The PDK used here is IHP SG13G2 with a modified .lib file: the timing, capacitance and power values were changed, while the .lef, .gds and wire RC files are unchanged. All results below are for the modified .lib, and differ from what the original PDK gives.

===== config.mk =====
export PLATFORM = ihp-sg13g2
export DESIGN_NAME = mem_wr_monitor
export DESIGN_NICKNAME = d
export VERILOG_FILES = /design/src/rtl/control_types_pkg.sv /design/src/rtl/monitor_pkg.sv /design/src/rtl/mon_check_channel.sv /design/src/rtl/mem_wr_monitor.sv
export SDC_FILE = /design/constraint.sdc
export NUM_CORES = 1
export LEC_CHECK = 0
export ABC_CLOCK_PERIOD_IN_PS = 7800
export BUFFER_PORTS_ARGS = -buffer_cell sg13g2_buf_2
export CAP_MARGIN = 0
export CORE_ASPECT_RATIO = 1.25
export CORE_MARGIN = 22
export CORE_UTILIZATION = 65
export DETAILED_ROUTE_END_ITERATION = 6
export LIB_FILES = /design/modified/sg13g2_stdcell_typ_1p20V_25C.lib
export PLACE_DENSITY = 0.92
export REMOVE_ABC_BUFFERS = 1
export SYNTH_ARGS = -nofsm -noshare
export SYNTH_HDL_FRONTEND = slang
export SYNTH_HIERARCHICAL = 1
export SYNTH_SLANG_ARGS = --single-unit

===== constraint.sdc =====
create_clock -name clk -period 7.8 [get_ports clk]
set_clock_uncertainty 0.15 [all_clocks]
set_input_delay 1.56 -clock clk [delete_from_list [all_inputs] [get_ports clk]]
set_output_delay 1.56 -clock clk [all_outputs]
set_load 0.1 [all_outputs]

===== src/rtl/control_types_pkg.sv =====
// Shared CPU control encodings; only the memory-op field is needed by the write monitor.
package control_types_pkg;

   typedef enum logic [1:0] {
      MEM_OP_NONE = 2'd0,
      MEM_OP_B    = 2'd1,
      MEM_OP_H    = 2'd2,
      MEM_OP_W    = 2'd3
   } mem_op_t;

endpackage


===== src/rtl/monitor_pkg.sv =====
// Types and helpers for the end-of-test memory write monitor.
package monitor_pkg;
   import control_types_pkg::*;

   typedef enum logic [1:0] {
      MON_RUN     = 2'd0,
      MON_PASS    = 2'd1,
      MON_FAIL    = 2'd2,
      MON_TIMEOUT = 2'd3
   } mon_state_t;

   localparam logic [31:0] TOHOST_PASS_VAL = 32'd1;

   function automatic logic [2:0] store_bytes(input mem_op_t op);
      case (op)
         MEM_OP_B: store_bytes = 3'd1;
         MEM_OP_H: store_bytes = 3'd2;
         MEM_OP_W: store_bytes = 3'd4;
         default:  store_bytes = 3'd0;
      endcase
   endfunction

endpackage


===== src/rtl/mon_check_channel.sv =====
// One byte-check channel: remembers the last byte stored to a watched address.
module mon_check_channel (
   input  logic        clk,
   input  logic        resetn,
   input  logic        en,
   input  logic        wr,
   input  logic [31:0] mem_addr,
   input  logic [31:0] mem_data,
   input  logic [2:0]  size,
   input  logic [31:0] watch_addr,
   input  logic [7:0]  expected,
   output logic        seen,
   output logic        match
);

   logic [31:0] offset;
   logic        hit;
   logic [7:0]  lane_byte;
   logic [7:0]  captured;

   // Unsigned difference covers mem_addr <= watch_addr < mem_addr+size in one compare.
   assign offset    = watch_addr - mem_addr;
   assign hit       = en && wr && (offset < {29'd0, size});
   assign lane_byte = mem_data[{offset[1:0], 3'b000} +: 8];
   assign match     = seen && (captured == expected);

   always_ff @(posedge clk) begin
      if (!resetn) begin
         seen     <= 1'b0;
         captured <= 8'd0;
      end else if (hit) begin
         seen     <= 1'b1;
         captured <= lane_byte;
      end
   end

endmodule


===== src/rtl/mem_wr_monitor.sv =====
// Snoops data-memory stores: tohost mailbox completion, byte-check channels, cycle timeout.
module mem_wr_monitor
   import control_types_pkg::*;
   import monitor_pkg::*;
#(
   parameter logic [31:0] TOHOST_ADDR    = 32'h0000_03FC,
   parameter int          N_CHECKS       = 4,
   parameter int          TIMEOUT_CYCLES = 1000,
   parameter int          CNT_W          = $clog2(TIMEOUT_CYCLES + 1)
) (
   input  logic                     clk,
   input  logic                     resetn,
   input  logic                     mem_wr_en,
   input  mem_op_t                  mem_op,
   input  logic [31:0]              mem_addr,
   input  logic [31:0]              mem_data_in,
   input  logic [N_CHECKS-1:0]      check_en,
   input  logic [N_CHECKS-1:0][31:0] check_addr,
   input  logic [N_CHECKS-1:0][7:0] check_exp,
   output mon_state_t               state,
   output logic                     done,
   output logic                     pass,
   output logic [31:0]              fail_code,
   output logic [N_CHECKS-1:0]      mismatch_mask,
   output logic [CNT_W-1:0]         cycle_count
);

   logic                tohost_hit;
   logic                chan_wr;
   logic [2:0]          size;
   logic [N_CHECKS-1:0] ch_match;
   logic [N_CHECKS-1:0] ch_seen;
   logic [N_CHECKS-1:0] mism;

   assign size       = store_bytes(mem_op);
   assign tohost_hit = (state == MON_RUN) && mem_wr_en && (mem_op == MEM_OP_W) &&
                       (mem_addr == TOHOST_ADDR);
   // The mailbox store itself and anything after termination never reach the channels.
   assign chan_wr    = (state == MON_RUN) && mem_wr_en && !tohost_hit;
   assign mism       = check_en & ~ch_match;

   for (genvar k = 0; k < N_CHECKS; k++) begin : g_chan
      mon_check_channel u_chan (
         .clk        (clk),
         .resetn     (resetn),
         .en         (check_en[k]),
         .wr         (chan_wr),
         .mem_addr   (mem_addr),
         .mem_data   (mem_data_in),
         .size       (size),
         .watch_addr (check_addr[k]),
         .expected   (check_exp[k]),
         .seen       (ch_seen[k]),
         .match      (ch_match[k])
      );
   end

   always_ff @(posedge clk) begin
      if (!resetn) begin
         state         <= MON_RUN;
         done          <= 1'b0;
         pass          <= 1'b0;
         fail_code     <= 32'd0;
         mismatch_mask <= '0;
         cycle_count   <= '0;
      end else if (state == MON_RUN) begin
         if (tohost_hit) begin
            done          <= 1'b1;
            mismatch_mask <= mism;
            if (mem_data_in == TOHOST_PASS_VAL && mism == '0) begin
               state <= MON_PASS;
               pass  <= 1'b1;
            end else begin
               state     <= MON_FAIL;
               fail_code <= (mem_data_in == TOHOST_PASS_VAL) ? 32'd0 : (mem_data_in >> 1);
            end
         end else if (cycle_count == CNT_W'(TIMEOUT_CYCLES - 1)) begin
            state         <= MON_TIMEOUT;
            done          <= 1'b1;
            mismatch_mask <= mism;
         end else begin
            cycle_count <= cycle_count + CNT_W'(1);
         end
      end
   end

endmodule


===== ihp-sg13g2_excerpts/config.mk =====
# From ihp-sg13g2/config.mk (excerpt)
# A value set with ?= is a default, which the design's own settings replace.
export DONT_USE_CELLS += \
sg13g2_lgcp_1 \
sg13g2_sighold \
sg13g2_slgcp_1 \
sg13g2_dfrbp_2
export IO_PLACER_V ?= Metal2
export IO_PLACER_H ?= Metal3
export CORE_MARGIN ?= 17.5
export PLACE_DENSITY ?= 0.65
export MIN_ROUTING_LAYER    ?= Metal2
export MAX_ROUTING_LAYER    ?= Metal5

===== ihp-sg13g2_excerpts/tech.lef =====
# From ihp-sg13g2/lef/sg13g2_tech.lef (excerpt)
LAYER Metal1
  TYPE ROUTING ;
  DIRECTION HORIZONTAL ;
  PITCH 0.42 ;
  WIDTH 0.16 ;
END Metal1
LAYER Metal2
  TYPE ROUTING ;
  DIRECTION VERTICAL ;
  PITCH 0.48 ;
  WIDTH 0.20 ;
END Metal2
LAYER Metal3
  TYPE ROUTING ;
  DIRECTION HORIZONTAL ;
  PITCH 0.42 ;
  WIDTH 0.20 ;
END Metal3
LAYER Metal4
  TYPE ROUTING ;
  DIRECTION VERTICAL ;
  PITCH 0.48 ;
  WIDTH 0.20 ;
END Metal4
LAYER Metal5
  TYPE ROUTING ;
  DIRECTION HORIZONTAL ;
  PITCH 0.42 ;
  WIDTH 0.20 ;
END Metal5
# From ihp-sg13g2/lef/sg13g2_stdcell.lef (excerpt)
SITE CoreSite
  CLASS CORE ;
  SIZE 0.48 BY 3.78 ;
END CoreSite

===== ihp-sg13g2_excerpts/setRC.tcl =====
# From ihp-sg13g2/setRC.tcl (excerpt)
# kohm/um and pF/um, for estimates until the routed wires are extracted.
set_layer_rc -layer Metal2 -resistance 2.53519E-03 -capacitance 1.69121E-04
set_layer_rc -layer Metal3 -resistance 1.54329E-03 -capacitance 1.82832E-04
set_layer_rc -layer Metal4 -resistance 6.31424E-04 -capacitance 1.66454E-04
set_layer_rc -layer Metal5 -resistance 6.84051E-04 -capacitance 8.57431E-05
set_wire_rc -signal -resistance 2.07259E-03 -capacitance 1.73072E-04
set_wire_rc -clock -resistance 2.48603E-03 -capacitance 1.44812E-04

===== ihp-sg13g2_excerpts/modified/cells.lib =====
/* modified .lib: these are not the original PDK's values */
/* Excerpt of the modified library that the flow read. It holds, for a selection of cell families,
   the type with the most instances after synthesis of the first run. Some cells of the worst setup
   path after synthesis of the first run are included. Some of that path's arcs have their delay
   table, with only the index points near the path's slews and loads. Of an arc's conditions, only
   those that set its delay on the path are kept. The other tables are samples, cut to their first
   index points. Other cells, attributes and tables are omitted. */
/* /design/modified/sg13g2_stdcell_typ_1p20V_25C.lib (modified) */
library (sg13g2_stdcell_typ_1p20V_25C) {
  delay_model : table_lookup;
  capacitive_load_unit (1,pf);
  leakage_power_unit : "1pW";
  time_unit : "1ns";
  voltage_unit : "1V";
  nom_voltage : 1.2;
  power_lut_template (POWER_7x7ds1) {
    variable_1 : input_transition_time;
    variable_2 : total_output_net_capacitance;
  }
  lu_table_template (TIMING_DELAY_7x7ds1) {
    variable_1 : input_net_transition;
    variable_2 : total_output_net_capacitance;
  }
  power_lut_template (passive_POWER_7x1ds1) {
    variable_1 : input_transition_time;
  }
  cell (sg13g2_a21oi_1) {
    area : 9.072;
    cell_leakage_power : 81.2787;
    pin (Y) {
      direction : "output";
      function : "!((A1*A2)+B1)";
      max_capacitance : 0.3;
      timing () {
        related_pin : "B1";
        timing_sense : negative_unate;
        timing_type : combinational;
        when : "(A1 * !A2)";
        cell_rise (TIMING_DELAY_7x7ds1) {
          index_1 ("0.0186, 0.0966");
          index_2 ("0.001, 0.0234, 0.039");
          values ( \
            "0.0504471, 0.202785, 0.306044", \
            "0.0814806, 0.242956, 0.346497" \
          );
        }
      }
      internal_power () {
        related_pin : "B1";
        rise_power (POWER_7x7ds1) {
          index_1 ("0.0186, 0.0966");
          index_2 ("0.001, 0.0234, 0.039");
          values ( \
            "0.00244731, 0.00293559, 0.00289055", \
            "0.00238244, 0.00266401, 0.00271643" \
          );
        }
      }
    }
    pin (A1) {
      direction : "input";
      capacitance : 0.0029235;
    }
    pin (A2) {
      direction : "input";
      capacitance : 0.00295801;
    }
    pin (B1) {
      direction : "input";
      capacitance : 0.00279194;
    }
  }
  cell (sg13g2_and2_1) {
    area : 9.072;
    cell_leakage_power : 105.96;
    pin (X) {
      direction : "output";
      function : "(A*B)";
      max_capacitance : 0.3;
    }
    pin (A) {
      direction : "input";
      capacitance : 0.00231373;
    }
    pin (B) {
      direction : "input";
      capacitance : 0.00230787;
    }
  }
  cell (sg13g2_and3_1) {
    area : 12.7008;
    pin (X) {
      direction : "output";
      function : "(A*B*C)";
      max_capacitance : 0.3;
      timing () {
        related_pin : "B";
        timing_sense : positive_unate;
        timing_type : combinational;
        cell_rise (TIMING_DELAY_7x7ds1) {
          index_1 ("0.0186, 0.0966");
          index_2 ("0.001, 0.0234");
          values ( \
            "0.0911764, 0.160606", \
            "0.119399, 0.189491" \
          );
        }
      }
    }
    pin (A) {
      direction : "input";
      capacitance : 0.00230751;
    }
    pin (B) {
      direction : "input";
      capacitance : 0.00228811;
    }
    pin (C) {
      direction : "input";
      capacitance : 0.00229546;
    }
  }
  cell (sg13g2_buf_1) {
    area : 7.2576;
    cell_leakage_power : 46.3331;
    pin (X) {
      direction : "output";
      function : "A";
      max_capacitance : 0.3;
    }
    pin (A) {
      direction : "input";
      capacitance : 0.0026029;
    }
  }
  cell (sg13g2_buf_4) {
    area : 14.5152;
    pin (X) {
      direction : "output";
      function : "A";
      max_capacitance : 1.2;
      timing () {
        related_pin : "A";
        timing_sense : positive_unate;
        timing_type : combinational;
        cell_fall (TIMING_DELAY_7x7ds1) {
          index_1 ("0.0186, 0.0966");
          index_2 ("0.001, 0.0936, 0.156");
          values ( \
            "0.051829, 0.105116, 0.134509", \
            "0.0828714, 0.136996, 0.166519" \
          );
        }
      }
    }
    pin (A) {
      direction : "input";
      capacitance : 0.00425747;
    }
  }
  cell (sg13g2_dfrbpq_1) {
    area : 48.9888;
    cell_leakage_power : 224.627;
    pin (Q) {
      direction : "output";
      function : "IQ";
      max_capacitance : 0.3;
      timing () {
        related_pin : "CLK";
        timing_sense : non_unate;
        timing_type : rising_edge;
        cell_rise (TIMING_DELAY_7x7ds1) {
          index_1 ("0.0186, 0.0966, 0.174");
          index_2 ("0.001, 0.0234");
          values ( \
            "0.2204, 0.312394", \
            "0.273375, 0.36618", \
            "0.309568, 0.402202" \
          );
        }
      }
    }
    pin (CLK) {
      direction : "input";
      capacitance : 0.00299125;
      internal_power () {
        rise_power (passive_POWER_7x1ds1) {
          index_1 ("0.0186, 0.0966");
          values ( \
            "0.0166807, 0.0160974" \
          );
        }
      }
    }
    pin (D) {
      direction : "input";
      capacitance : 0.00153319;
    }
    pin (RESET_B) {
      direction : "input";
      capacitance : 0.00549359;
    }
    ff (IQ,IQN) {
      clear : "RESET_B'";
      clocked_on : "CLK";
      next_state : "D";
    }
  }
  cell (sg13g2_inv_1) {
    area : 5.4432;
    cell_leakage_power : 46.6224;
    pin (Y) {
      direction : "output";
      function : "!(A)";
      max_capacitance : 0.3;
      timing () {
        related_pin : "A";
        timing_sense : negative_unate;
        timing_type : combinational;
        cell_rise (TIMING_DELAY_7x7ds1) {
          index_1 ("0.0186, 0.0966, 0.174");
          index_2 ("0.001, 0.0234");
          values ( \
            "0.0185082, 0.0764072", \
            "0.0358501, 0.114641", \
            "0.0445134, 0.144927" \
          );
        }
      }
    }
    pin (A) {
      direction : "input";
      capacitance : 0.00312552;
    }
  }
  cell (sg13g2_mux2_1) {
    area : 18.144;
    cell_leakage_power : 105.926;
    pin (X) {
      direction : "output";
      function : "(!S*A0)+(S*A1)";
      max_capacitance : 0.3;
      timing () {
        related_pin : "S";
        timing_sense : negative_unate;
        timing_type : combinational;
        when : "(A0 * !A1)";
        cell_rise (TIMING_DELAY_7x7ds1) {
          index_1 ("0.0186, 0.0966");
          index_2 ("0.001, 0.0234, 0.039");
          values ( \
            "0.127118, 0.203284, 0.251336", \
            "0.163749, 0.24003, 0.288097" \
          );
        }
      }
    }
    pin (A0) {
      direction : "input";
      capacitance : 0.00308641;
    }
    pin (A1) {
      direction : "input";
      capacitance : 0.00320192;
    }
    pin (S) {
      direction : "input";
      capacitance : 0.00560584;
    }
  }
  cell (sg13g2_nand2_1) {
    area : 7.2576;
    cell_leakage_power : 65.8089;
    pin (Y) {
      direction : "output";
      function : "!(A*B)";
      max_capacitance : 0.3;
    }
    pin (A) {
      direction : "input";
      capacitance : 0.00323224;
    }
    pin (B) {
      direction : "input";
      capacitance : 0.00333549;
    }
  }
  cell (sg13g2_nand4_1) {
    area : 10.8864;
    pin (Y) {
      direction : "output";
      function : "!(A*B*C*D)";
      max_capacitance : 0.3;
      timing () {
        related_pin : "B";
        timing_sense : negative_unate;
        timing_type : combinational;
        cell_fall (TIMING_DELAY_7x7ds1) {
          index_1 ("0.0966, 0.174, 0.3294");
          index_2 ("0.001, 0.0234");
          values ( \
            "0.0873941, 0.253103", \
            "0.103982, 0.280436", \
            "0.127951, 0.330145" \
          );
        }
      }
    }
    pin (A) {
      direction : "input";
      capacitance : 0.00321555;
    }
    pin (B) {
      direction : "input";
      capacitance : 0.00337158;
    }
    pin (C) {
      direction : "input";
      capacitance : 0.00339256;
    }
    pin (D) {
      direction : "input";
      capacitance : 0.00335926;
    }
  }
  cell (sg13g2_nor2_1) {
    area : 7.2576;
    cell_leakage_power : 43.9495;
    pin (Y) {
      direction : "output";
      function : "!(A+B)";
      max_capacitance : 0.3;
    }
    pin (A) {
      direction : "input";
      capacitance : 0.00383126;
    }
    pin (B) {
      direction : "input";
      capacitance : 0.00367802;
    }
  }
  cell (sg13g2_nor4_1) {
    area : 10.8864;
    pin (Y) {
      direction : "output";
      function : "!(A+B+C+D)";
      max_capacitance : 0.3;
      timing () {
        related_pin : "B";
        timing_sense : negative_unate;
        timing_type : combinational;
        cell_rise (TIMING_DELAY_7x7ds1) {
          index_1 ("0.0186, 0.0966");
          index_2 ("0.001, 0.0234");
          values ( \
            "0.115412, 0.392929", \
            "0.141476, 0.420271" \
          );
        }
      }
    }
    pin (A) {
      direction : "input";
      capacitance : 0.0037633;
    }
    pin (B) {
      direction : "input";
      capacitance : 0.00378378;
    }
    pin (C) {
      direction : "input";
      capacitance : 0.00374514;
    }
    pin (D) {
      direction : "input";
      capacitance : 0.00356906;
    }
  }
  cell (sg13g2_o21ai_1) {
    area : 9.072;
    cell_leakage_power : 67.1192;
    pin (Y) {
      direction : "output";
      function : "!((A1+A2)*B1)";
      max_capacitance : 0.3;
      timing () {
        related_pin : "A1";
        timing_sense : negative_unate;
        timing_type : combinational;
        cell_rise (TIMING_DELAY_7x7ds1) {
          index_1 ("0.0186, 0.0966, 0.174");
          index_2 ("0.001, 0.0234");
          values ( \
            "0.0588205, 0.196792", \
            "0.0839065, 0.225308", \
            "0.100218, 0.249713" \
          );
        }
      }
      internal_power () {
        related_pin : "B1";
        rise_power (POWER_7x7ds1) {
          index_1 ("0.0186, 0.0966, 0.174");
          index_2 ("0.001, 0.0234");
          values ( \
            "0.00248564, 0.00323941", \
            "0.00226054, 0.00289299", \
            "0.00247817, 0.00268068" \
          );
        }
      }
    }
    pin (A1) {
      direction : "input";
      capacitance : 0.00418072;
    }
    pin (A2) {
      direction : "input";
      capacitance : 0.00414234;
    }
    pin (B1) {
      direction : "input";
      capacitance : 0.00397994;
    }
  }
  cell (sg13g2_or2_1) {
    area : 9.072;
    cell_leakage_power : 42.5112;
    pin (X) {
      direction : "output";
      function : "(A+B)";
      max_capacitance : 0.3;
    }
    pin (A) {
      direction : "input";
      capacitance : 0.00259219;
    }
    pin (B) {
      direction : "input";
      capacitance : 0.00241198;
    }
  }
  cell (sg13g2_or4_1) {
    area : 14.5152;
    pin (X) {
      direction : "output";
      function : "(A+B+C+D)";
      max_capacitance : 0.3;
      timing () {
        related_pin : "D";
        timing_sense : positive_unate;
        timing_type : combinational;
        cell_fall (TIMING_DELAY_7x7ds1) {
          index_1 ("0.0186, 0.0966");
          index_2 ("0.001, 0.0234");
          values ( \
            "0.188561, 0.304768", \
            "0.223212, 0.339894" \
          );
        }
      }
    }
    pin (A) {
      direction : "input";
      capacitance : 0.00271724;
    }
    pin (B) {
      direction : "input";
      capacitance : 0.00262201;
    }
    pin (C) {
      direction : "input";
      capacitance : 0.00258761;
    }
    pin (D) {
      direction : "input";
      capacitance : 0.0025014;
    }
  }
  cell (sg13g2_tiehi) {
    area : 7.2576;
    cell_leakage_power : 27.2911;
    pin (L_HI) {
      direction : "output";
      function : "1";
    }
  }
  cell (sg13g2_xnor2_1) {
    area : 14.5152;
    cell_leakage_power : 130.494;
    pin (Y) {
      direction : "output";
      function : "!(A^B)";
      max_capacitance : 0.3;
      timing () {
        related_pin : "A";
        timing_sense : non_unate;
        timing_type : combinational;
        cell_rise (TIMING_DELAY_7x7ds1) {
          index_1 ("0.0186, 0.0966, 0.174");
          index_2 ("0.001, 0.0234, 0.039");
          values ( \
            "0.0402531, 0.137947, 0.204497", \
            "0.060634, 0.161751, 0.22857", \
            "0.0732949, 0.182312, 0.249708" \
          );
        }
      }
    }
    pin (A) {
      direction : "input";
      capacitance : 0.00640884;
    }
    pin (B) {
      direction : "input";
      capacitance : 0.00580067;
    }
  }
}

(results with the modified .lib)
== After elaboration in Yosys (flattened, before gate mapping) ==
Index checks and enable logic that the tools add are counted.

* Add/subtract/negate cells: 5
* Magnitude comparators: 4
* Equality and inequality tests: 10
* Shifts and indexed selects: 4
* Mux-type cells: 9
* Bitwise gates (word level): 5
* Reduce and logical (&&, ||, !) cells: 25

{| class="wikitable"
|+ Operator list
! kind !! count
|-
| $lt 32x3->1 || 4
|-
| $shiftx 32x6->8 || 4
|-
| $sub 32x32->32 || 4
|-
| $eq 32x1->1 const B || 1
|-
| $eq 32x10->1 const B || 1
|-
| $eq 8x8->1 || 4
|-
| $mux 31 || 1
|-
| $logic_and 1x1->1 || 17
|-
| $add 10x1->10 const B || 1
|-
| $eq 10x10->1 const B || 1
|-
| $pmux 3 s3 || 1
|-
| $reduce_and 3->1 || 3
|-
| $mux 4 || 2
|-
| $mux 2 || 3
|-
| $and 4x4->4 || 1
|-
| $eq 2x2->1 const B || 2
|-
| $logic_not 4->1 || 1
|-
| $not 4->4 || 1
|-
| $not 1->1 || 3
|-
| $eq 2x1->1 const B || 1
|-
| $logic_not 2->1 || 1
|-
| $mux 1 || 2
|-
| $reduce_and 2->1 || 1
|-
| $reduce_bool 2->1 || 1
|-
| $logic_not 1->1 || 1
|}

* Bits in registers: 86
* Input port bits: 233
* Word-level logic and storage cells: 76

== Depth between registers and ports, before layout ==
Gate-level depths: netlist of the first run.

* Depth in word-level cells: 8
* Mapped depth: 15
* Gate-level depth less buffers: 14

== By module ==
Netlist of the first run, hierarchy kept.

{| class="wikitable"
|+ Modules (own cells, without submodules)
! module !! instances !! cells an instance !! area each (um^2) !! sequential area each (um^2)
|-
| mon_check_channel || 4 || 456 || 5131.0 || 440.9
|-
| mem_wr_monitor || 1 || 292 || 4900.7 || 2400.5
|}

== Least setup slack after synthesis of the first run ==
OpenSTA, ideal clock, no wires.

* Path kind: input -> register
* Start point: in mem_op[0]
* End point: reg g_chan[0].u_chan.captured[0]
* Library setup time: 167 ps
* Data arrival time: 3539 ps
* Data required time: 7483 ps
* Slack: 3944 ps
* Stages: 14
* Path buffers: 1
* Cells stage by stage: nor2b_1 nor2_1 a21oi_1 and3_1 a21oi_1 nor4_1 nand4_1 or4_1 nor4_1 and4_1 and4_1 nand4_1 buf_4 mux2_1

* Cells in the longest elaborated chain, start to end: 7

{| class="wikitable"
|+ Ends and longest elaborated chain
! element !! RTL line !! source
|-
| from (decl) || mem_wr_monitor.sv:14 || <nowiki>input mem_op_t mem_op,</nowiki>
|-
| parallel branches: the longest is 6 deep, another holds $lt 32x3->1 || n/a ||
|-
| $logic_and 1x1->1 (*) || mon_check_channel.sv:23 || <nowiki>assign hit = en && wr && (offset < {29'd0, size});</nowiki>
|-
| to (signal assigned) || mon_check_channel.sv:33 || <nowiki>captured <= lane_byte;</nowiki>
|-
| to (decl) || mon_check_channel.sv:19 || <nowiki>logic [7:0] captured;</nowiki>
|}

Mark *: on every way between the ends.
A chain may end at the register's enable or synchronous reset.

== Worst setup path after layout of the first run ==
* Start point: in mem_addr[2]
* End point: reg g_chan[1].u_chan.captured[3]

* Cells in the longest elaborated chain, start to end: 6

{| class="wikitable"
|+ Ends and longest elaborated chain
! element !! RTL line !! source
|-
| from (decl) || mem_wr_monitor.sv:15 || <nowiki>input logic [31:0] mem_addr,</nowiki>
|-
| parallel branches: the longest is 5 deep, another holds $sub 32x32->32 || n/a ||
|-
| $logic_and 1x1->1 (*) || mon_check_channel.sv:23 ||
|-
| to (signal assigned) || mon_check_channel.sv:33 ||
|-
| to (decl) || mon_check_channel.sv:19 ||
|}

Marks and branches as above.

== Cells and area after synthesis of the first run, for the excerpt's cell types ==
{| class="wikitable"
|+ Instances and area
! cell !! count !! total area (um^2)
|-
| nand2_1 || 182 || 1320.9
|-
| o21ai_1 || 180 || 1633.0
|-
| a21oi_1 || 172 || 1560.4
|-
| nor2_1 || 167 || 1212.0
|-
| inv_1 || 127 || 691.3
|-
| and2_1 || 114 || 1034.2
|-
| xnor2_1 || 96 || 1393.5
|-
| dfrbpq_1 || 85 || 4164.0
|-
| mux2_1 || 80 || 1451.5
|-
| nor4_1 || 65 || 707.6
|-
| buf_1 || 45 || 326.6
|-
| nand4_1 || 32 || 348.4
|-
| or2_1 || 29 || 263.1
|-
| or4_1 || 21 || 304.8
|-
| and3_1 || 16 || 203.2
|-
| buf_4 || 10 || 145.2
|-
| tiehi || 5 || 36.3
|-
| types not in the excerpt (22) || 690 || 8628.7
|-
| total || 2116 || 25424.6
|}

== Slew, load and delay along the worst setup path after synthesis of the first run ==
OpenSTA, ideal clock, no wires.

* Path kind: input -> register
* Input arrival: 1.5600 ns

{| class="wikitable"
|+ Arc by arc
! cell !! pins !! edge in and out !! input transition (ns) !! fanout !! output load (pF) !! cell delay (ns) !! output arrival (ns)
|-
| nor2b_1 || B_N->Y || rise->rise || 0.0000 || 12 || 0.0478 || 0.3486 || 1.9086
|-
| nor2_1 || B->Y || rise->fall || 0.4196 || 1 || 0.0027 || 0.0894 || 1.9981
|-
| a21oi_1 || B1->Y || fall->rise || 0.0779 || 2 || 0.0058 || 0.1083 || 2.1064
|-
| and3_1 || B->X || rise->rise || 0.0950 || 1 || 0.0030 || 0.1251 || 2.2315
|-
| a21oi_1 || A2->Y || rise->fall || 0.0313 || 1 || 0.0038 || 0.0688 || 2.3003
|-
| nor4_1 || B->Y || fall->rise || 0.0628 || 1 || 0.0035 || 0.1610 || 2.4613
|-
| nand4_1 || B->Y || rise->fall || 0.1313 || 1 || 0.0024 || 0.1054 || 2.5667
|-
| or4_1 || D->X || fall->fall || 0.0730 || 1 || 0.0034 || 0.2255 || 2.7922
|-
| nor4_1 || D->Y || fall->rise || 0.0584 || 1 || 0.0023 || 0.1037 || 2.8959
|-
| and4_1 || D->X || rise->rise || 0.1103 || 1 || 0.0023 || 0.1620 || 3.0579
|-
| and4_1 || C->X || rise->rise || 0.0339 || 1 || 0.0035 || 0.1385 || 3.1965
|-
| nand4_1 || C->Y || rise->fall || 0.0385 || 1 || 0.0041 || 0.0993 || 3.2958
|-
| buf_4 || A->X || fall->fall || 0.0794 || 9 || 0.0474 || 0.1030 || 3.3988
|-
| mux2_1 || S->X || fall->rise || 0.0427 || 1 || 0.0015 || 0.1402 || 3.5390
|}

* Data arrival time: 3.5390 ns
* Data required time: 7.4826 ns
* Slack: 3.9436 ns

(results with the modified .lib)
==> flow_metrics.tcl, run 1 <==
set metrics [dict create \
    status "finished, final reports clean" \
    num_rows 58 \
    drc 0 \
    fin_crit_sh_pct 58.67 \
    yosysMostFrequentCell "nand2_1" \
    cp-end-kind "register" \
    gp_congestion 0.5928 \
    antenna_found_initial 0 \
    area_delta_synth_final_pct 15.05 \
    num-fill-cells 1776 \
    taps 0 \
    finalHoldViolations 0 \
    first_global_vias 15910 \
    slew_headroom_pct 66.94 \
    synth_top_area_share_pct 16.38 \
    hold_buffers 0 \
    rsz0062_at_grt "no" \
    hp-class "reg -> reg" \
    ys.flop_type "dfrbpq_1" \
    yosys_warnings 7 \
    insertion_delay_ns 0.25 \
    drive_above_1_share_pct 12.86 \
    fp.dieW_um 220.9 \
    syn-instance-count 2116 \
    cts_resized 0 \
    drt_wl_total_mm 78.04 \
    grt_pass1_wl_mm 114.3 \
    ir_worst_vdd_mv 1.515 \
    cts_buffers 25 \
    die_area_mm2 0.05856 \
    ys_seq_area_share_pct 16.38 \
    drt_iter0_drc 1908 \
    p_leak_nw 400.1 \
    max_slew.worst_pin.slew_ns 0.8289 \
    grt_max_degree 9 \
    start_kind "input port" \
    synth_area_leaders "dfrbpq_1 (16%), o21ai_1 (6.4%), a21oi_1 (6.1%), mux2_1 (5.7%), xnor2_1 (5.5%)" \
    cts_tree "done" \
    vias 18240 \
    drv_cap 0 \
    max_freq_mhz 218.5 \
    drv_fanout 0 \
    clk_pin_slew_worst_paths_ns 0.02 \
    first_pass_iters 5 \
    overflow 0 \
    critPathKind "in -> reg" \
    critPathArrivalTime_ns 4.49 \
    layout.nets 2772 \
    crit_fanout 8 \
    setup_viol 0 \
    cts_root_buf "buf_8" \
    wire_per_inst_um 30.70 \
    die_h_um 265.1 \
    fin_setup_tns_ns 0 \
    synth.avg_cell_area_um2 12.02 \
    finalMaxSlewViolations 0 \
    via_per_inst 7.177 \
    yosys-top-cells-count "nand2_1 (182), o21ai_1 (180), a21oi_1 (172), nor2_1 (167), nand2b_1 (139)" \
    cp_data_required_time_ns 7.72 \
    cts_setup_buffers 0 \
    dp_hpwl_mm 61.19 \
    cts_htree_levels 4 \
    core_mm2 0.03873 \
    synth-seq-cells 85 \
    cts_max_path_buffers 3 \
    track_usage_pct 17.03 \
    antenna_cells 0 \
    syn_area_mm2 0.02543 \
    cts_sinks 85 \
    yosysUniqueCellTypes 39 \
    portBuffers 281 \
    io_pins 283 \
    power_density_mw_per_mm2 76.48 \
    initial_core_util_pct 65.65 \
    antenna_left 0 \
    finalCriticalPeriod_ns 4.576 \
    yosys.area.top_type "dfrbpq_1" \
    p_total_mw 2.237 \
]
==> per-stage QoR <==
stage          cells  hold slack (ns)  instance area [um^2]  utilization, %  setup WS, ns
4_1_cts         2542           0.2281                 29250           75.53         3.278
3_5_place_dp    2512           0.2127                 28460           73.49         3.044
3_3_place_gp    2512           0.2081                 28460           73.49         3.157
6_report        2542           0.2290                 29250           75.53         3.224
2_1_floorplan   2124           0.2036                 25130               -         3.630
5_1_grt         2542           0.2410                 29250           75.53         3.027
==> kinds of logic after synthesis <==
family                 Yosys count  share of synthesized area, %
XOR/XNOR                       148                         8.449
buffers and inverters          199                         6.144
AND/OR/NAND/NOR               1076                         38.26
other                            6                        0.1713
AO/OA/AOI/OAI                  486                         19.49
flip-flops                      85                         16.38
multiplexers                   116                         11.10
==> power breakdown <==
part	switching, mW	internal, mW
sequential	0.00108	0.894
combinational	0.354	0.345
clock	0.169	0.473
==> layout make-up <==
type	count	area, um^2	area share [%]
repair buffers	388	3326	11.37
inverters	127	691.3	2.363
multi-input cells	1826	19660	67.19
flip-flops and latches	85	4164	14.24
clock inverters	5	27.22	0.09304
clock buffers	25	763.9	2.611
tie cells	86	624.2	2.134
==> final timing paths <==
check	startpoint	end	slack, ns	depth (start not counted)
min reg2reg	mismatch_mask[1]$_SDFFE_PN0P_	mismatch_mask[1]$_SDFFE_PN0P_	0.23	2
max	mem_addr[2]	g_chan[1].u_chan/captured[3]$_SDFFE_PN0P_	3.22	17
min	mismatch_mask[1]$_SDFFE_PN0P_	mismatch_mask[1]$_SDFFE_PN0P_	0.23	2
max reg2reg	state[1]$_SDFFE_PN0P_	g_chan[2].u_chan/captured[4]$_SDFFE_PN0P_	4.51	15
==> flip-flops by register name (all words and copies together), names as in the netlist <==
name,cells
mismatch_mask,4
state,2
g_chan.u_chan/seen,4
g_chan.u_chan/captured,32
fail_code,31
done,1
cycle_count,10
pass,1
==> metal layers <==
| layer | up-vias | share of wire [%] | wire length [um] | GRT usage, % |
|---|---|---|---|---|
| Metal5 | - | 0.34 | 263 | 0 |
| Metal4 | 44 | 16 | 12690 | 5.100 |
| Metal3 | 1639 | 38 | 29930 | 21.91 |
| Metal2 | 8249 | 45 | 35160 | 44.38 |
| Metal1 | 8311 | - | - | - |
==> worst max-delay path, cell delays in order <==
cell and delay (ns):
buf_2 0.07, buf_1 0.11, buf_1 0.15, buf_1 0.17, nor2b_2 0.08, nor3_2 0.14, or4_1 0.19, and3_1 0.22
a21oi_2 0.14, o21ai_1 0.23, a21oi_2 0.16, or3_1 0.23, a221oi_1 0.18, and4_1 0.17, nand4_1 0.26, buf_1 0.22
mux2_1 0.20
==> placed cells by master (no fill, tap or decap), drive strengths merged <==
cell and count:
tielo 1, nor2 169, nand3b 12, nand4 32
and4 14, dfrbpq 85, mux4 36, inv 132
buf 413, xor2 52, nor4 67, o21ai 180
a221oi 42, and3 16, nand2b 139, nor3 43
nand2 182, tiehi 85, mux2 80, a21o 68
nor2b 111, nand3 113, a22oi 16, or2 29
xnor2 96, or4 21, a21oi 180, and2 114
or3 14
Note: power is estimated with default switching activity, not from simulation.
==> inputs of run 2 (changes only) <==
- ABC_CLOCK_PERIOD_IN_PS: 7800 -> 4500
- CORE_UTILIZATION: 65 -> 60
- PLACE_DENSITY: 0.92 -> 0.86
- clock period: 7.8 -> 4.5 ns (I/O delays scaled with it)
(results with the modified .lib)
==> flow_metrics.tcl, run 2 (synthesis results as in run 1) <==
set metrics [dict create \
    status "finished, final reports clean" \
    via_per_inst 6.862 \
    hp-class "reg -> reg" \
    crit_chain "buf_2, buf_1, nor2b_1, a21oi_1, mux2_1, nand4_1, nor4_1, nand4_1, or4_1, nor4_1, and4_1, and4_1, nand4_1, buf_1, mux2_1" \
    ir_worst_vdd_mv 4.248 \
    drive_above_1_share_pct 12.97 \
    finalCriticalPeriod_ns 3.927 \
    cts_htree_levels 4 \
    fin_crit_sh_pct 87.27 \
    crit_slowest_cell "a21oi_1" \
    vias 17460 \
    first_pass_iters 5 \
    antenna_left 0 \
    max_slew.worst_pin.slew_ns 0.7892 \
    cp_data_required_time_ns 4.42 \
    drc 0 \
    cts_tree "done" \
    taps 0 \
    cts_root_buf "buf_8" \
    antenna_cells 0 \
    num-fill-cells 2062 \
    mostFrequentLayoutCells "buf_2 (284), nand2_1 (182), o21ai_1 (180)" \
    reg2reg_slack_ns 1.03 \
    crit_fanout 8 \
    crit_path_max_incr_delay_ns 0.30 \
    area_delta_synth_final_pct 15.13 \
    cts_sinks 85 \
    largest_reg_flops 32 \
    rr_startpoint "state[1]$_SDFFE_PN0P_" \
    power_density_mw_per_mm2 131.6 \
    gp_congestion 0.6031 \
    hold_buffers 0 \
    grt_max_degree 9 \
    slew_headroom_pct 68.52 \
    drt_iter0_drc 1663 \
    p_leak_nw 483.2 \
    cts_resized 0 \
    drv_cap 0 \
    first_global_vias 15580 \
    finalMaxSlewViolations 0 \
    fp.dieW_um 228.1 \
    clk_pin_slew_worst_paths_ns 0.02 \
    die_h_um 274.2 \
    drv_fanout 0 \
    final_util_pct 70.20 \
    insertion_delay_ns 0.24 \
    holdCritStartpoint "fail_code[25]$_SDFFE_PN0P_" \
    critPathArrivalTime_ns 3.84 \
    largest_register "g_chan.u_chan/captured" \
    overflow 0 \
    die_area_mm2 0.06254 \
    initial_core_util_pct 60.98 \
    layout.nets 2774 \
    num_rows 60 \
    cts_max_path_buffers 3 \
    critPathKind "in -> reg" \
    max_freq_mhz 254.6 \
    startpoint "mem_addr[16]" \
    dp_hpwl_mm 61.37 \
    crit_top_cell "nand4_1" \
    fin_setup_tns_ns 0 \
    drt_wl_total_mm 73.89 \
    rsz0062_at_grt "no" \
    final_common_cell "buf_2" \
    start_kind "input port" \
    cts_setup_buffers 0 \
    track_usage_pct 14.95 \
    antenna_found_initial 0 \
    finalHoldViolations 0 \
    grt_pass1_wl_mm 109.3 \
    core_mm2 0.04169 \
    cp-end-kind "register" \
    setup_viol 0 \
    cts_buffers 25 \
    reg_top3 "g_chan.u_chan/captured (32), fail_code (31), cycle_count (10)" \
    wire_per_inst_um 29.04 \
    portBuffers 281 \
    io_pins 283 \
]
## run 2: layout make-up
| cell class | instances | area (um^2) | area share [%] |
|---|---|---|---|
| clock buffer | 25 | 763.9 | 2.610 |
| tie | 86 | 624.2 | 2.132 |
| clock inverter | 5 | 27.22 | 0.09298 |
| sequential | 85 | 4164 | 14.23 |
| multi-input combinational | 1826 | 19660 | 67.15 |
| inverter | 127 | 691.3 | 2.362 |
| timing repair buffer | 390 | 3346 | 11.43 |
## run 2: critical path: cells and delay by family
| family | cells | cell delay [ns] |
|---|---|---|
| AO/OA/AOI/OAI | 1 | 0.30 |
| multiplexers | 2 | 0.37 |
| AND/OR/NAND/NOR | 9 | 1.74 |
| buffers and inverters | 3 | 0.51 |
## run 2: where the power goes
part | switching, mW | internal, mW
clock | 0.287 | 0.820
sequential | 0.00188 | 1.55
combinational | 0.595 | 0.599
## run 2: final timing paths
check | end | cells after the start
setup reg to reg | g_chan[0].u_chan/captured[5]$_SDFFE_PN0P_ | 15
setup / recovery | g_chan[0].u_chan/captured[5]$_SDFFE_PN0P_ | 15
hold reg to reg | fail_code[25]$_SDFFE_PN0P_ | 2
hold / removal | fail_code[25]$_SDFFE_PN0P_ | 2
## run 2: routing by layer
metal   global-route usage, %  up-vias  routed length [um]
Metal1                      -     8316                   -
Metal2                  39.31     7925               35200
Metal3                  20.45     1204               29490
Metal4                  2.191       13                9113
Metal5                      0        -                  82
## run 2: per-stage QoR
stage	instance area, um^2	worst slack [ns]	power (mW)	cells	hold WS, ns
finish	29270	0.5730	3.853	2544	0.2290
floorplan	25130	0.9897	2.355	2124	0.2036
detailed placement	28480	0.3963	2.727	2514	0.2127
global placement	28480	0.4823	2.703	2514	0.2077
CTS	29270	0.6488	3.824	2544	0.2268
global route	29270	0.4591	3.956	2544	0.2462
==> inputs of run 3 (changes only) <==
- PLACE_DENSITY: 0.86 -> 0.84
(results with the modified .lib)
==> flow_metrics.tcl, run 3 (synthesis results as in run 1) <==
set metrics [dict create \
    cts_sinks 85 \
    drv_cap 0 \
    p_int_mw 2.968 \
    p_seq_share_pct 40.5 \
    cts_tree "done" \
    first_pass_iters 5 \
    num-fill-cells 2121 \
    taps 0 \
    p_total_mw 3.836 \
    insertion_delay_ns 0.24 \
    hold-worst-slack_ns 0.2261 \
    clk_pin_slew_worst_paths_ns 0.02 \
    final_util_pct 70.25 \
    p_switching_mw 0.8674 \
    die_h_um 274.2 \
    gp_congestion 0.6058 \
    finalMaxSlewViolations 0 \
    vias 17240 \
    power_density_mw_per_mm2 131.0 \
    cts_root_buf "buf_8" \
    cts_buffers 25 \
    status "finished, final reports clean" \
    slew_headroom_pct 68.44 \
    initial_core_util_pct 60.98 \
    dp_hpwl_mm 60.77 \
    reg_top3 "g_chan.u_chan/captured (32), fail_code (31), cycle_count (10)" \
    cp-end-kind "register" \
    cts_setup_buffers 0 \
    io_pins 283 \
    cp_data_required_time_ns 4.41 \
    fin_crit_sh_pct 89.21 \
    drc 0 \
    cts_htree_levels 4 \
    critPathKind "in -> reg" \
    ir_worst_vdd_mv 3.146 \
    fin_setup_tns_ns 0 \
    finalCriticalPeriod_ns 4.015 \
    mostFrequentLayoutCells "buf_2 (283), nand2_1 (182), o21ai_1 (180)" \
    cts_resized 0 \
    cts_max_path_buffers 3 \
    reg2reg_slack_ns 0.99 \
    core_mm2 0.04169 \
    first_global_vias 15440 \
    overflow 0 \
    p_clk_share_pct 28.5 \
    critPathArrivalTime_ns 3.93 \
    setup_viol 0 \
    largest_register "g_chan.u_chan/captured" \
    combPwrFrac_pct 31.0 \
    drive_above_1_share_pct 12.92 \
    start_kind "input port" \
    multi_input_area_mm2 0.01966 \
    drt_iter0_drc 1567 \
    area_delta_synth_final_pct 15.21 \
    p_leak_nw 474.6 \
    antenna_left 0 \
    max_freq_mhz 249.1 \
    final_common_cell "buf_2" \
    via_per_inst 6.770 \
    antenna_cells 0 \
    crit_fanout 8 \
    portBuffers 281 \
    antenna_found_initial 0 \
    grt_max_degree 9 \
    drt_wl_total_mm 72.57 \
    fin_cells 2547 \
    fp.dieW_um 228.1 \
    wire_per_inst_um 28.49 \
    max_slew.worst_pin.slew_ns 0.7913 \
    largest_reg_flops 32 \
    placed_cells 2517 \
    switching_share_pct 22.61 \
    layout.nets 2777 \
    register_area_mm2 0.004164 \
    die_area_mm2 0.06254 \
    hold_buffers 0 \
    finalHoldViolations 0 \
    num_rows 60 \
    track_usage_pct 14.70 \
    rsz0062_at_grt "no" \
    hp-class "reg -> reg" \
    drv_fanout 0 \
    grt_pass1_wl_mm 107.3 \
]
-- run 3: cell types whose count changed in the layout (fill, tap and decap cells not counted) --
| cell | delta |
|---|---|
| buf_1 | +4 |
| buf_2 | -1 |
-- run 3: metrics by stage --
stage	instance area (um^2)	setup WS, ns
6_report	29290	0.4854
5_1_grt	29290	0.2257
4_1_cts	29290	0.4771
3_5_place_dp	28500	0.2321
3_3_place_gp	28500	0.3079
2_1_floorplan	25130	0.9897
-- run 3: power groups by stage --
stage / Combinational (mW) / Clock (mW) / Sequential (mW)
floorplan: 0.784 / 0 / 1.57
global placement: 1.14 / 0 / 1.56
detailed placement: 1.16 / 0 / 1.56
CTS: 1.17 / 1.09 / 1.55
global route: 1.27 / 1.12 / 1.55
finish: 1.19 / 1.09 / 1.55
-- run 3: cell type report --
cell class,instances,share of cell area (%)
Clock buffer,25,2.608
Multi-Input combinational cell,1826,67.10
Inverter,127,2.360
Clock inverter,5,0.09291
Timing Repair Buffer,393,11.49
Sequential cell,85,14.22
Tie cell,86,2.131
-- run 3: path summary, 6_finish.rpt --
| kind | to | startpoint | depth (start not counted) |
|---|---|---|---|
| max reg2reg | g_chan[1].u_chan/captured[1]$_SDFFE_PN0P_ | state[1]$_SDFFE_PN0P_ | 15 |
| min reg2reg | fail_code[15]$_SDFFE_PN0P_ | fail_code[15]$_SDFFE_PN0P_ | 2 |
| min | fail_code[15]$_SDFFE_PN0P_ | fail_code[15]$_SDFFE_PN0P_ | 2 |
| max | g_chan[1].u_chan/captured[1]$_SDFFE_PN0P_ | mem_addr[16] | 15 |
-- run 3: per-layer routing --
metal | GRT usage [%] | vias up | wire (um)
Metal1 | - | 8320 | -
Metal2 | 38.86 | 7853 | 35960
Metal3 | 19.92 | 1058 | 28770
Metal4 | 2.191 | 13 | 7707
Metal5 | 0 | - | 135
-- run 3: critical path, cell delays in order --
cell	delay, ns
buf_2	0.10
buf_1	0.21
nor2b_1	0.16
a21oi_1	0.30
mux2_1	0.19
nand4_1	0.12
nor4_1	0.20
nand4_1	0.17
or4_1	0.26
nor4_1	0.24
and4_1	0.23
and4_1	0.16
nand4_1	0.27
buf_1	0.21
mux2_1	0.19
